===== config.mk =====
export PLATFORM = asap7
export DESIGN_NAME = mmio_uart_tx
export DESIGN_NICKNAME = d
export VERILOG_FILES = /design/src/rtl/mmio_uart_tx.sv
export SDC_FILE = /design/constraint.sdc
export NUM_CORES = 1
export LEC_CHECK = 0
export BUFFER_PORTS_ARGS = -buffer_cell BUFx4_ASAP7_75t_R
export CAP_MARGIN = 30
export CORE_ASPECT_RATIO = 1.25
export CORE_MARGIN = 1
export CORE_UTILIZATION = 60
export CORNER = BC
export CTS_CLUSTER_SIZE = 24
export DETAILED_ROUTE_END_ITERATION = 8
export PLACE_DENSITY = 0.82
export SYNTH_ARGS = -nofsm -noshare
export SYNTH_HDL_FRONTEND = slang
export SYNTH_SLANG_ARGS = --single-unit

===== constraint.sdc =====
# times in ps, capacitances in fF
create_clock -name clk -period 310 [get_ports clk]
set_input_delay 15.5 -clock clk [delete_from_list [all_inputs] [get_ports clk]]
set_output_delay 15.5 -clock clk [all_outputs]
set_load 2 [all_outputs]

===== src/rtl/mmio_uart_tx.sv =====
// Memory-mapped 8N1 UART transmitter with a small store FIFO and a pollable status register.
// state | meaning
// IDLE  | line high, waiting for a queued byte
// START | driving the start bit (0)
// DATA  | shifting out 8 data bits, LSB first
// STOP  | driving the stop bit (1); chains straight into START if more bytes wait
module mmio_uart_tx #(
  parameter logic [7:0] DATA_ADDR    = 8'hFF,
  parameter logic [7:0] STAT_ADDR    = 8'hFE,
  parameter int         CLKS_PER_BIT = 16,
  parameter int         FIFO_DEPTH   = 4
) (
  input  logic       clk,
  input  logic       rst,
  input  logic [7:0] mem_addr,
  input  logic       mem_wr_en,
  input  logic [7:0] mem_wr_data,
  output logic [7:0] rd_data,
  output logic       rd_hit,
  output logic       tx
);

  localparam int PW = $clog2(FIFO_DEPTH);
  localparam int CW = PW + 1;
  localparam int BW = $clog2(CLKS_PER_BIT);
  localparam logic [BW-1:0] BAUD_MAX = BW'(CLKS_PER_BIT - 1);
  localparam logic [CW-1:0] DEPTH_C  = CW'(FIFO_DEPTH);

  typedef enum logic [1:0] {S_IDLE, S_START, S_DATA, S_STOP} state_t;

  state_t          state_q, state_d;
  logic [BW-1:0]   baud_q, baud_d;
  logic [2:0]      bit_q, bit_d;
  logic [7:0]      shift_q, shift_d;
  logic            tx_q, tx_d;
  logic            ovf_q, ovf_d;
  logic [PW-1:0]   wr_ptr_q, wr_ptr_d;
  logic [PW-1:0]   rd_ptr_q, rd_ptr_d;
  logic [CW-1:0]   count_q, count_d;
  logic [7:0]      fifo_q [FIFO_DEPTH];

  logic pop, push_req, push_ok, stat_clr, baud_done, fifo_nonempty;

  assign baud_done     = (baud_q == BAUD_MAX);
  assign fifo_nonempty = (count_q != '0);
  assign push_req      = mem_wr_en && (mem_addr == DATA_ADDR);
  assign stat_clr      = mem_wr_en && (mem_addr == STAT_ADDR) && mem_wr_data[3];
  // A pop on the same edge frees a slot, so a push into a full FIFO still lands.
  assign push_ok       = push_req && ((count_q < DEPTH_C) || pop);

  always_comb begin
    state_d = state_q;
    baud_d  = baud_q;
    bit_d   = bit_q;
    shift_d = shift_q;
    tx_d    = tx_q;
    pop     = 1'b0;
    case (state_q)
      S_IDLE: begin
        tx_d = 1'b1;
        if (fifo_nonempty) begin
          pop     = 1'b1;
          shift_d = fifo_q[rd_ptr_q];
          tx_d    = 1'b0;
          baud_d  = '0;
          state_d = S_START;
        end
      end
      S_START: begin
        if (baud_done) begin
          baud_d  = '0;
          tx_d    = shift_q[0];
          bit_d   = '0;
          state_d = S_DATA;
        end else begin
          baud_d = baud_q + BW'(1);
        end
      end
      S_DATA: begin
        if (baud_done) begin
          baud_d = '0;
          if (bit_q == 3'd7) begin
            tx_d    = 1'b1;
            state_d = S_STOP;
          end else begin
            shift_d = {1'b0, shift_q[7:1]};
            tx_d    = shift_q[1];
            bit_d   = bit_q + 3'd1;
          end
        end else begin
          baud_d = baud_q + BW'(1);
        end
      end
      S_STOP: begin
        if (baud_done) begin
          baud_d = '0;
          if (fifo_nonempty) begin
            pop     = 1'b1;
            shift_d = fifo_q[rd_ptr_q];
            tx_d    = 1'b0;
            state_d = S_START;
          end else begin
            tx_d    = 1'b1;
            state_d = S_IDLE;
          end
        end else begin
          baud_d = baud_q + BW'(1);
        end
      end
      default: begin
        tx_d    = 1'b1;
        state_d = S_IDLE;
      end
    endcase
  end

  always_comb begin
    wr_ptr_d = wr_ptr_q;
    rd_ptr_d = rd_ptr_q;
    count_d  = count_q;
    ovf_d    = ovf_q;
    if (push_ok) wr_ptr_d = wr_ptr_q + PW'(1);
    if (pop)     rd_ptr_d = rd_ptr_q + PW'(1);
    if (push_ok && !pop)      count_d = count_q + CW'(1);
    else if (pop && !push_ok) count_d = count_q - CW'(1);
    // Set is applied after clear so a fresh overflow on the same edge survives.
    if (stat_clr)              ovf_d = 1'b0;
    if (push_req && !push_ok)  ovf_d = 1'b1;
  end

  always_ff @(posedge clk) begin
    if (rst) begin
      state_q  <= S_IDLE;
      baud_q   <= '0;
      bit_q    <= '0;
      shift_q  <= '0;
      tx_q     <= 1'b1;
      ovf_q    <= 1'b0;
      wr_ptr_q <= '0;
      rd_ptr_q <= '0;
      count_q  <= '0;
    end else begin
      state_q  <= state_d;
      baud_q   <= baud_d;
      bit_q    <= bit_d;
      shift_q  <= shift_d;
      tx_q     <= tx_d;
      ovf_q    <= ovf_d;
      wr_ptr_q <= wr_ptr_d;
      rd_ptr_q <= rd_ptr_d;
      count_q  <= count_d;
    end
  end

  always_ff @(posedge clk) begin
    if (!rst && push_ok) fifo_q[wr_ptr_q] <= mem_wr_data;
  end

  assign tx      = tx_q;
  assign rd_hit  = (mem_addr == STAT_ADDR);
  assign rd_data = rd_hit ? {4'b0000, ovf_q, (state_q != S_IDLE), (count_q == DEPTH_C), !fifo_nonempty}
                          : 8'h00;

endmodule

* After elaboration in Yosys (flattened, before gate mapping)
Memory sizes are Yosys's and may differ from the RTL's. A register that Yosys moved wholly into a read port is not among the register bits.
Index checks and enable logic that the tools add are counted.
** Storage, ports and cells
- Register bits after elaboration :: 26
- Bits in latches :: 0
- RAM bits :: 32
- Memory bits (read-only) :: 0
- Input bits :: 19
- Output and inout bits :: 10
- Logic and storage cells :: 93
- Memories :: 1
** Cells by class
- Add/sub/neg operators :: 6
- Multiply operators :: 0
- Divide/modulo/power cells :: 0
- Magnitude comparators :: 1
- Equality and inequality tests :: 14
- Shifts and indexed selects :: 0
- Multiplexer cells :: 37
- Bitwise logic cells :: 0
- Reductions and logical operators :: 25
** Memory list
- fifo_q :: depth 4, width 8, rd ports 1, clocked after Yosys merged registers in 1, wr ports 1, RTL line 40 : logic [7:0] fifo_q [FIFO_DEPTH];
** Operators by type and width (number)
- 8-bit two-way mux :: 4
- 8-bit case mux with 3 select lines :: 1
- 8-bit == test (second input constant) :: 2
- 3-bit two-way mux :: 5
- 2-bit two-way mux :: 7
- 1-bit two-way mux :: 12
- 4-bit two-way mux :: 3
- 2-bit inequality test (second input constant) :: 6
- 1-bit logical AND :: 8
- 2-bit case mux with 4 select lines :: 1
- 4-bit case mux with 2 select lines :: 1
- 4-bit AND reduction :: 2
- 2-bit nonzero test :: 4
- 3-bit by 1-bit adder with 3-bit output (second input constant) :: 2
- 3-bit == test (second input constant) :: 2
- 3-bit case mux with 2 select lines :: 1
- 3-bit nonzero test :: 2
- 5-bit AND reduction :: 1
- 2-bit by 1-bit adder with 2-bit output (second input constant) :: 2
- 4-bit by 1-bit adder with 4-bit output (second input constant) :: 1
- 2-bit == test (second input constant) :: 2
- 4-bit == test (second input constant) :: 1
- 1-bit zero test :: 4
- 1-bit case mux with 4 select lines :: 1
- other kinds (8) :: 8

* Logic depth before layout (Yosys ltp)
Gate-level depths: netlist (run 1).
- Depth in word-level cells :: 10
- Depth in mapped cells :: 11
- Depth with buffers taken out :: 9

* Least setup slack after synthesis (run 1)
No wires, ideal clock.
- Path type :: register -> register
- Start point :: register count_q[2]
- End point :: register count_q[2]
- Library setup time :: 14.1 ps
- Arrival :: 228.5 ps
- Data required time :: 295.9 ps
- Path slack :: 67.4 ps
- Cell stages (with the launch flop) :: 11
- Buffers on the path :: 1
- Clock period less this slack :: 242.6 ps
- Cell sequence :: DFFHQNx1 AND3x1 BUFx6f AO211x2 AND3x1 INVx2 FAx1 INVx1 OR4x2 OA21x2 AOI21x1
** On the way
- Longest elaborated chain between the ends :: 9
- Elaborated cells between the ends (all ways) :: 16
- Classes of those cells :: 2 x add/sub; 1 x order compare; 5 x mux; 8 x reduce/logical
** RTL lines
- start: declaration :: RTL line 39 : logic [CW-1:0] count_q, count_d;
- start signal: assignment :: RTL line 151 : count_q <= count_d;
- 3-bit nonzero test :: RTL line 45 : assign fifo_nonempty = (count_q != '0);
- 1-bit two-way mux :: RTL line 61, 97
- 1-bit two-way mux :: RTL line 95 : if (baud_done) begin
- 1-bit case mux with 2 select lines :: RTL line 58 : case (state_q)
- 1-bit logical OR :: RTL line 49 : assign push_ok = push_req && ((count_q < DEPTH_C) || pop);
- 1-bit logical AND :: RTL line 49
- 1-bit zero test :: RTL line 125 : else if (pop && !push_ok) count_d = count_q - CW'(1);
- 1-bit logical AND :: RTL line 125
- 2-bit nonzero test (no source line)
Several ways; a longest one is shown, not always the timed one. The select of a mux whose other input is x is not followed.
A chain may end at the register's enable or synchronous reset.

* Final worst setup path (run 1)
- Start point :: register baud_q[1]
- End point :: register count_q[2]
** On the way
- Longest elaborated chain between the ends :: 8
- Elaborated cells between the ends (all ways) :: 11
- Classes of those cells :: 1 x eq/ne; 3 x mux; 7 x reduce/logical
** RTL lines
- start: declaration :: RTL line 32 : logic [BW-1:0] baud_q, baud_d;
- start signal: assignment :: RTL line 144 : baud_q <= baud_d;
- 4-bit == test * :: RTL line 44 : assign baud_done = (baud_q == BAUD_MAX);
- 1-bit two-way mux * :: RTL line 95
- 1-bit case mux with 2 select lines * :: RTL line 58
- 1-bit logical OR :: RTL line 49
- 1-bit logical AND :: RTL line 49
- 1-bit zero test :: RTL line 125
- 1-bit logical AND :: RTL line 125
- 2-bit nonzero test (no source line)
Mark *: on every way between the ends. The rest lies on a longest branch, timed or not.

==> run_results.csv, run 1 <==
group,metric,value,unit
outcome,status,"completed",
sta,whs,3.385,ps
setup_path,crit_arrival,304,ps
clocking,cts-root-buf,"BUFx2",
clocking,cts_resized,0,
final_layout,drive_gt1_share,39.65,%
final_layout,nets,416,
sta,timing.final.ws_setup,45.54,ps
routing,first_pass_iters,3,
routing,wire_per_inst,1.516,µm
final_layout,postLayoutCoreUtil,71.37,%
synthesis,ys_ff_latch,60,
synthesis,synth_top_area_share,38.29,%
clocking,cts_tree,"done",
synthesis,synth_top_cells_by_count,"63 x NAND2x1, 60 x DFFHQNx1, 48 x OA21x2, 37 x INVx1, 18 x OA211x2",
sta,maxSlewHeadroom,68.60,%
job,cap_violations,0,
synthesis,yosys_warnings,1,
sta,fin_setup_tns,0,ps
routing,drt_drc_violations_left,0,
global_route,grt_max_degree,33,
synthesis,synthDistinctLibCells,35,
clocking,htreeDepth,3,
placement,io_buffers,24,
routing,final_antenna_net_count,0,
pwr,p_sw,0.3918,mW
placement,place.gp.congestion,0.5454,
sta,setup_violations,0,
synthesis,netlist_top_cells_area,"DFFHQNx1 38%, NAND2x1 12%, OA21x2 11%",
pwr,switching_share,31.56,%
clocking,path_clk_slew,25,ps
floorplan,die_height,11.76,µm
pwr,pwr-share-clk,28.2,%
floorplan,num_io_pins,29,
floorplan,dieArea,115.3,µm²
synthesis,synth_sequential_area_ratio,38.29,%
synthesis,synth.avg_cell_area,0.1273,µm²
synthesis,yosysTopAreaCell,"DFFHQNx1",
clocking,clk_path_buf_depth,2,
synthesis,syn-instance-count,359,
routing,drt_iter0_markers,59,
routing,vias,3086,
global_route,gr-usage-all-layers,8.026,%
routing,finalWirelength,714,µm
sta,fin_crit_sh,85.31,%
sta,clock.fmax,3781,MHz
final_layout,diodes,0,
sta,tightest_slew,100.5,ps
setup_path,crit_path_max_fanout,10,
pwr,internal-power,0.8498,mW
pwr,ir_drop,5.372,mV
synthesis,synth.cell_area,45.69,µm²
hold_path,whs_path_depth,3,
pwr,p_total,1.242,mW
clocking,clkLatencyLatePin,46,ps
final_layout,syn_to_final_growth,14.77,%
placement,dp_slack,47.36,ps
floorplan,fp.coreArea,73.48,µm²
routing,drt-m2-wl,278,µm
global_route,grt_pass1_vias,2949,
global_route,grt_pass1_wl,1.224,mm
global_route,grt_overflow,0,
pwr,power_leakage,35.36,nW
routing,wl_m4,48,µm
setup_path,worstPathRequired,349,ps
sta,period_needed,264.5,ps
routing,routed-wl-m3,351,µm
floorplan,fp-row-count,35,
setup_path,crit_path_end_kind,"register",
clocking,ctsHoldBuffers,11,
synthesis,post-synth-top-count-cell,"NAND2x1",
routing,via_per_inst,6.552,
sta,finalHoldViolations,0,
pwr,power_density,23680,nW/µm²
clocking,cts_setup_buffers,0,
setup_path,path_class,"register to register",
pwr,seqPwrFrac,33.5,%
setup_path,startpoint_type,"register",
routing,routed.top_layer,"M5",
placement,hpwl,488.8,µm
sta,fin_skew,3.709,ps
synthesis,synthArstFlopShare,0,%
synthesis,synth_flop_cell,"DFFHQNx1",
sta,maxSlewViolCount,0,
pwr,combPwrFrac,38.3,%
sta,grt_setup_unrepaired,"false",
setup_path,reg2reg_depth,9,
floorplan,initial_core_util,62.18,%
clocking,cts_buffers,9,
floorplan,dieWidth,9.805,µm
clocking,cts_sinks,60,
hold_path,hp-class,"primary input to register",
layout by cell type (no fill, tap or decap), types with 2 or more instances in the layout:
cell      count
BUFx4        24
AND4x1        3
AND3x1       16
TIELOx1       4
XNOR2x2       4
OR2x2         4
OA211x2      18
NOR2x1       13
AO221x1       3
BUFx12        3
BUFx3         5
OR4x1         4
AO21x1       10
BUFx2        27
DFFHQNx1     60
OR3x1        13
AND2x2       11
BUFx24        3
OA21x2       48
OR3x2         2
AO211x2       5
AOI21x1       7
INVx1        37
NAND2x1      63
power groups by stage:
stage / Combinational [mW] / Sequential, mW / Clock [mW]
2_1_floorplan: 0.442 / 0.421 / 0
3_3_place_gp: 0.465 / 0.429 / 0
3_5_place_dp: 0.468 / 0.428 / 0
4_1_cts: 0.473 / 0.416 / 0.352
5_1_grt: 0.496 / 0.419 / 0.360
6_report: 0.475 / 0.416 / 0.350
kinds of logic after synthesis:
group	after synthesis	synth area share [%]
compound gates	96	24.06
simple gates	134	26.52
other cells	1	0.09572
fa+ha+maj	1	0.4467
buf+inv	62	8.839
xor+xnor	5	1.755
flops	60	38.29
per-stage QoR:
| stage | area [µm²] | std cells |
|---|---|---|
| 2_1_floorplan | 45.82 | 362 |
| 3_3_place_gp | 48.39 | 437 |
| 3_5_place_dp | 48.39 | 437 |
| 4_1_cts | 51.93 | 464 |
| 5_1_grt | 52.44 | 471 |
| 6_report | 52.44 | 471 |
path summary, 6_finish.rpt:
kind                          startpoint                      end  slack [ps]
setup reg to reg  baud_q[1]$_SDFFE_PP0P_  count_q[2]$_SDFFE_PP0P_          46
hold reg to reg    bit_q[2]$_SDFFE_PP0P_    bit_q[1]$_SDFFE_PP0P_          37
hold / removal            mem_wr_data[3]   fifo_q[0][3]$_DFFE_PP_           3
setup / recovery  baud_q[1]$_SDFFE_PP0P_  count_q[2]$_SDFFE_PP0P_          46
per-layer routing:
metal | track usage [%] | vias up
M7 | 0 | -
M6 | 0 | 0
M5 | 3.056 | 0
M4 | 2.855 | 38
M3 | 16.66 | 144
M2 | 16.51 | 1637
M1 | - | 1267
final cells by class:
class	count	area, µm²
clock buffers	15	2.668
clock inverters	1	0.07290
fillers	373	21.04
inverters	38	1.677
multi-input cells	236	24.12
flip-flops and latches	60	17.50
well taps	70	2.041
tie cells	4	0.1750
repair buffers	47	4.199
registers in the layout, indices dropped and copies added, names as in the netlist, named ones only:
register / flops
fifo_q: 32
shift_q: 8
baud_q: 4
bit_q: 3
count_q: 3
rd_ptr_q: 2
state_q: 2
wr_ptr_q: 2
ovf_q: 1
tx: 1
critical path, cell delays in order (launching register included):
cell and delay [ps]:
DFFHQNx1 56, OR4x1 40, AO211x2 41, AND3x1 29
INVx2 10, FAx1 20, INVx1 8, OR4x2 29
OA21x2 14, AOI21x1 8
No activity file was read; power rests on OpenSTA's default activity.
==> inputs of run 2 (changes only) <==
--- a/config.mk
+++ b/config.mk
@@ -9,11 +9,11 @@
 export CAP_MARGIN = 30
 export CORE_ASPECT_RATIO = 1.25
 export CORE_MARGIN = 1
-export CORE_UTILIZATION = 60
+export CORE_UTILIZATION = 64
 export CORNER = BC
 export CTS_CLUSTER_SIZE = 24
 export DETAILED_ROUTE_END_ITERATION = 8
-export PLACE_DENSITY = 0.82
+export PLACE_DENSITY = 0.86
 export SYNTH_ARGS = -nofsm -noshare
 export SYNTH_HDL_FRONTEND = slang
 export SYNTH_SLANG_ARGS = --single-unit
==> constraint.sdc (replaced) <==
# times in ps, capacitances in fF
create_clock -name clk -period 325 [get_ports clk]
set_input_delay 16.25 -clock clk [delete_from_list [all_inputs] [get_ports clk]]
set_output_delay 16.25 -clock clk [all_outputs]
set_load 2 [all_outputs]
==> run_results.csv, run 2 (synthesis gave the netlist of run 1 again) <==
group,metric,value,unit
floorplan,num_io_pins,29,
floorplan,fp.coreArea,68.91,µm²
final_layout,final_cell_area,51.03,µm²
sta,maxSlewHeadroom,68.04,%
final_layout,drive_gt1_share,38.89,%
routing,final_antenna_net_count,0,
global_route,gr-usage-all-layers,8.624,%
clocking,clk_path_buf_depth,2,
final_layout,largest-register,"fifo_q",
setup_path,reg2reg_to,"count_q[2]$_SDFFE_PP0P_",
setup_path,reg2reg_from,"baud_q[0]$_SDFFE_PP0P_",
pwr,ir_drop,4.823,mV
routing,via_per_inst,6.543,
clocking,cts_buffers,9,
hold_path,worstHoldEndpoint,"count_q[2]$_SDFFE_PP0P_",
setup_path,worstPathRequired,362,ps
placement,io_buffers,24,
routing,first_pass_iters,3,
routing,drt_drc_violations_left,0,
setup_path,path_class,"register to register",
global_route,grt_pass1_vias,2877,
setup_path,crit_path_end_kind,"register",
floorplan,die_height,11.45,µm
job,cap_violations,0,
sta,fin_skew,3.772,ps
sta,timing.final.ws_setup,54.29,ps
final_layout,reg.largest.list,"fifo_q: 32 flops, shift_q: 8 flops, baud_q: 4 flops",
setup_path,reg2reg_slack,54,ps
clocking,clkLatencyLatePin,46,ps
final_layout,diodes,0,
sta,fin_crit_sh,83.30,%
final_layout,final_common_cell,"NAND2x1",
routing,wire_per_inst,1.575,µm
clocking,path_clk_slew,22,ps
setup_path,crit_path_max_fanout,10,
hold_path,hp-start,"rst",
floorplan,initial_core_util,66.31,%
clocking,cts_tree,"done",
hold_path,whs_path_depth,3,
clocking,htreeDepth,3,
sta,finalHoldViolations,0,
sta,fin_setup_tns,0,ps
routing,drt_iter0_markers,56,
floorplan,dieArea,109.4,µm²
final_layout,nets,412,
sta,clock.fmax,3694,MHz
routing,finalWirelength,731,µm
routing,routed.top_layer,"M5",
clocking,cts_resized,0,
sta,period_needed,270.7,ps
final_layout,syn_to_final_growth,11.68,%
setup_path,reg2reg_depth,9,
floorplan,dieWidth,9.557,µm
hold_path,hp-class,"primary input to register",
placement,placed_cell_area,48.16,µm²
final_layout,final_cell_mix,"63 x NAND2x1, 60 x DFFHQNx1, 48 x OA21x2, 37 x INVx1, 25 x BUFx2",
sta,maxSlewViolCount,0,
global_route,grt_overflow,0,
setup_path,crit_arrival,307,ps
final_layout,largest_reg_flops,32,
sta,tightest_slew,102.3,ps
pwr,power_leakage,33.93,nW
placement,place.gp.congestion,0.5483,
global_route,grt_max_degree,33,
floorplan,fp-row-count,34,
final_layout,postLayoutCoreUtil,74.06,%
sta,grt_setup_unrepaired,"false",
sta,setup_violations,0,
clocking,cts_sinks,60,
placement,hpwl,499.2,µm
routing,vias,3036,
setup_path,startpoint_type,"register",
routing,wl_m4,50,µm
pwr,power_density,20830,nW/µm²
routing,routed-wl-m3,383,µm
outcome,status,"completed",
clocking,cts-root-buf,"BUFx2",
global_route,grt_pass1_wl,1.216,mm
sta,whs,1.965,ps
placement,dp_slack,57.27,ps
routing,drt-m2-wl,267,µm
[run 2: cell types whose count changed in the layout (fill, tap and decap cells not counted)]
cell / previous run / this run
BUFx3: 5 / 3
INVx3: 1 / 2
BUFx12: 3 / 1
BUFx24: 3 / 1
BUFx2: 27 / 25
BUFx4f: 0 / 2
[run 2: worst max-delay path, cell delays in order, from the launching register on]
cell	delay [ps]
DFFHQNx1	61
OR4x1	39
AO211x2	40
AND3x1	28
INVx2	10
FAx1	20
INVx1	9
OR4x2	30
OA21x2	14
AOI21x1	8
[run 2: per-stage QoR]
stage | std cells | total power, mW
CTS | 457 | 1.061
global route | 464 | 1.094
finish | 464 | 1.063
detailed placement | 433 | 0.8484
global placement | 433 | 0.8422
floorplan | 362 | 0.8234
[run 2: worst max path at each step]
stage | end | cells past startpoint | startpoint
2_1_floorplan | count_q[2]$_SDFFE_PP0P_ | 10 | count_q[2]$_SDFFE_PP0P_
3_3_place_gp | count_q[2]$_SDFFE_PP0P_ | 9 | baud_q[0]$_SDFFE_PP0P_
3_5_place_dp | count_q[2]$_SDFFE_PP0P_ | 9 | baud_q[0]$_SDFFE_PP0P_
4_1_cts | count_q[2]$_SDFFE_PP0P_ | 9 | baud_q[0]$_SDFFE_PP0P_
5_1_grt | count_q[2]$_SDFFE_PP0P_ | 9 | baud_q[0]$_SDFFE_PP0P_
6_report | count_q[2]$_SDFFE_PP0P_ | 9 | baud_q[0]$_SDFFE_PP0P_
[run 2: cell type report]
class / instances / area (µm²)
Multi-Input combinational cell: 236 / 24.12
Tie cell: 4 / 0.1750
Clock inverter: 2 / 0.1458
Timing Repair Buffer: 43 / 3.878
Sequential cell: 60 / 17.50
Fill cell: 347 / 17.88
Inverter: 38 / 1.677
Tap cell: 68 / 1.983
Clock buffer: 13 / 1.560
[run 2: repair_timing]
| item | CTS | global route |
|---|---|---|
| setup buffers | 0 | 0 |
| hold buffers | 9 | 7 |
| hold endpoints to repair | 41 | 20 |
[run 2: metal layers]
metal	track usage, %	vias to the layer above
M1	-	1258
M2	16.89	1614
M3	18.55	130
M4	3.021	34
M5	3.364	0
M6	0	0
M7	0	-
[run 2: power breakdown]
part | internal [mW] | switching, mW | leakage [nW]
combinational | 0.226 | 0.216 | 24.1
sequential | 0.354 | 0.0458 | 8.51
clock | 0.116 | 0.104 | 1.35
==> inputs of run 3 (changes only) <==
--- a/config.mk
+++ b/config.mk
@@ -9,11 +9,11 @@
 export CAP_MARGIN = 30
 export CORE_ASPECT_RATIO = 1.25
 export CORE_MARGIN = 1
-export CORE_UTILIZATION = 64
+export CORE_UTILIZATION = 60
 export CORNER = BC
 export CTS_CLUSTER_SIZE = 24
 export DETAILED_ROUTE_END_ITERATION = 8
-export PLACE_DENSITY = 0.86
+export PLACE_DENSITY = 0.82
 export SYNTH_ARGS = -nofsm -noshare
 export SYNTH_HDL_FRONTEND = slang
 export SYNTH_SLANG_ARGS = --single-unit
==> constraint.sdc (replaced) <==
# times in ps, capacitances in fF
create_clock -name clk -period 270 [get_ports clk]
set_input_delay 13.5 -clock clk [delete_from_list [all_inputs] [get_ports clk]]
set_output_delay 13.5 -clock clk [all_outputs]
set_load 2 [all_outputs]
==> run_results.csv, run 3 (synthesis gave the netlist of run 1 again) <==
group,metric,value,unit
global_route,gr-usage-all-layers,8.597,%
hold_path,hp-class,"primary input to register",
clocking,htreeDepth,3,
clocking,cts_resized,0,
job,cap_violations,0,
final_layout,reg.largest.list,"fifo_q: 32 flops, shift_q: 8 flops, baud_q: 4 flops",
routing,drt_iter0_markers,54,
final_layout,nets,422,
floorplan,dieArea,115.3,µm²
setup_path,reg2reg_slack,39,ps
outcome,status,"completed",
sta,maxSlewViolCount,0,
pwr,power_leakage,34.62,nW
global_route,grt_max_degree,25,
clocking,path_clk_slew,26,ps
sta,setup_violations,0,
global_route,grt_pass1_vias,3046,
routing,first_pass_iters,4,
final_layout,drive_gt1_share,40.54,%
setup_path,crit_path_max_fanout,6,
sta,timing.final.ws_setup,38.95,ps
pwr,combPwrFrac,44.4,%
pwr,power_density,24800,nW/µm²
placement,place.gp.congestion,0.5851,
pwr,p_sw,0.4696,mW
clocking,cts-root-buf,"BUFx2",
routing,drt_drc_violations_left,0,
pwr,switching_share,36.60,%
final_layout,final_cell_area,51.73,µm²
setup_path,reg2reg_to,"count_q[2]$_SDFFE_PP0P_",
floorplan,fp-row-count,35,
hold_path,whs_path_depth,4,
sta,clock.fmax,4328,MHz
floorplan,die_height,11.76,µm
pwr,ir_drop,5.527,mV
final_layout,diodes,0,
clocking,cts_tree,"done",
final_layout,postLayoutCoreUtil,70.40,%
sta,fin_setup_tns,0,ps
routing,final_antenna_net_count,0,
pwr,seqPwrFrac,37.4,%
setup_path,cpMostUsedCell,"AND3x1",
final_layout,regArea,17.50,µm²
routing,drt-m2-wl,270,µm
sta,fin_crit_sh,85.58,%
sta,maxSlewHeadroom,71.65,%
setup_path,slowest_stage,"DFFHQNx1",
floorplan,initial_core_util,62.18,%
sta,finalHoldViolations,0,
setup_path,reg2reg_depth,9,
global_route,grt_pass1_wl,1.278,mm
final_layout,syn_to_final_growth,13.21,%
final_layout,final_cell_mix,"63 x NAND2x1, 60 x DFFHQNx1, 48 x OA21x2, 37 x INVx1, 28 x BUFx2",
floorplan,fp.coreArea,73.48,µm²
setup_path,crit_chain,"AND3x1 > AO211x2 > AND3x1 > INVx2 > FAx1 > INVx1 > OR4x2 > OA21x2 > AOI21x1",
hold_path,worstHoldEndpoint,"ovf_q$_SDFFE_PP0P_",
setup_path,critPathMaxStageDelay,48,ps
setup_path,crit_path_end_kind,"register",
sta,period_needed,231.1,ps
placement,dp_slack,41.20,ps
setup_path,worstPathRequired,309,ps
placement,placed_cell_area,48.89,µm²
sta,grt_setup_unrepaired,"false",
clocking,cts_buffers,9,
final_layout,fillers,389,
final_layout,largest-register,"fifo_q",
setup_path,path_class,"register to register",
clocking,cts_sinks,60,
sta,tightest_slew,90.71,ps
setup_path,crit_arrival,270,ps
clocking,clk_path_buf_depth,2,
hold_path,hp-start,"mem_wr_en",
pwr,pwr-share-clk,18.1,%
setup_path,startpoint_type,"register",
floorplan,dieWidth,9.805,µm
clocking,clkLatencyLatePin,47,ps
routing,wire_per_inst,1.593,µm
setup_path,reg2reg_from,"count_q[0]$_SDFFE_PP0P_",
final_layout,multi_input_area,24.12,µm²
final_layout,final_common_cell,"NAND2x1",
routing,wl_m4,52,µm
routing,routed-wl-m3,392,µm
pwr,internal-power,0.8133,mW
global_route,grt_overflow,0,
placement,io_buffers,24,
sta,fin_skew,4.019,ps
routing,via_per_inst,6.478,
floorplan,num_io_pins,29,
routing,routed.top_layer,"M5",
routing,finalWirelength,760,µm
final_layout,largest_reg_flops,32,
routing,vias,3090,
placement,hpwl,518.5,µm
-- run 3: per-layer routing --
| metal | track usage (%) | vias up |
|---|---|---|
| M4 | 2.368 | 45 |
| M5 | 4.566 | 0 |
| M7 | 0 | - |
| M1 | - | 1279 |
| M6 | 0 | 0 |
| M2 | 16.18 | 1617 |
| M3 | 18.75 | 149 |
-- run 3: power groups by stage --
stage | clock [mW] | combinational, mW | sequential, mW
finish | 0.233 | 0.570 | 0.480
global route | 0.245 | 0.593 | 0.484
CTS | 0.234 | 0.569 | 0.481
detailed placement | 0 | 0.561 | 0.495
global placement | 0 | 0.557 | 0.494
floorplan | 0 | 0.507 | 0.484
-- run 3: area by class of cell --
cell class / instances / area share, %
clock buffers: 10 / 1.719
inverters: 38 / 3.241
flip-flops and latches: 60 / 33.82
well taps: 70 / 3.946
clock inverters: 6 / 1.099
tie cells: 4 / 0.3382
repair buffers: 53 / 9.216
multi-input cells: 236 / 46.62
-- run 3: what timing repair did --
item,4_1_cts,5_1_grt
setup buffers,0,0
hold buffers,19,0
endpoints found under the hold margin,43,0
-- run 3: critical path, delay by kind of cell, from the launching register on --
| kind | cells | cell delay (ps) |
|---|---|---|
| buffers and inverters | 2 | 19 |
| AOI/OAI and AO/OA | 3 | 46 |
| and+or+nand+nor | 3 | 90 |
| adders and majority gates | 1 | 20 |
| DFF | 1 | 48 |
-- run 3: how the worst max path moves through the flow --
stage | start | to | slack, ps | depth (start not counted)
2_1_floorplan | count_q[2]$_SDFFE_PP0P_ | count_q[2]$_SDFFE_PP0P_ | 27 | 10
3_3_place_gp | count_q[0]$_SDFFE_PP0P_ | count_q[2]$_SDFFE_PP0P_ | 44 | 9
3_5_place_dp | count_q[0]$_SDFFE_PP0P_ | count_q[2]$_SDFFE_PP0P_ | 41 | 9
4_1_cts | count_q[0]$_SDFFE_PP0P_ | count_q[2]$_SDFFE_PP0P_ | 40 | 9
5_1_grt | count_q[0]$_SDFFE_PP0P_ | count_q[2]$_SDFFE_PP0P_ | 31 | 9
6_report | count_q[0]$_SDFFE_PP0P_ | count_q[2]$_SDFFE_PP0P_ | 39 | 9
-- run 3: per-stage QoR --
step	hold slack (ps)	instances	power [mW]
final	5.984	477	1.283
after global placement	37.28	442	1.052
after floorplan	19.07	362	0.9912
after CTS	4.124	477	1.284
after detailed placement	37.85	442	1.056
after global routing	2.892	477	1.322
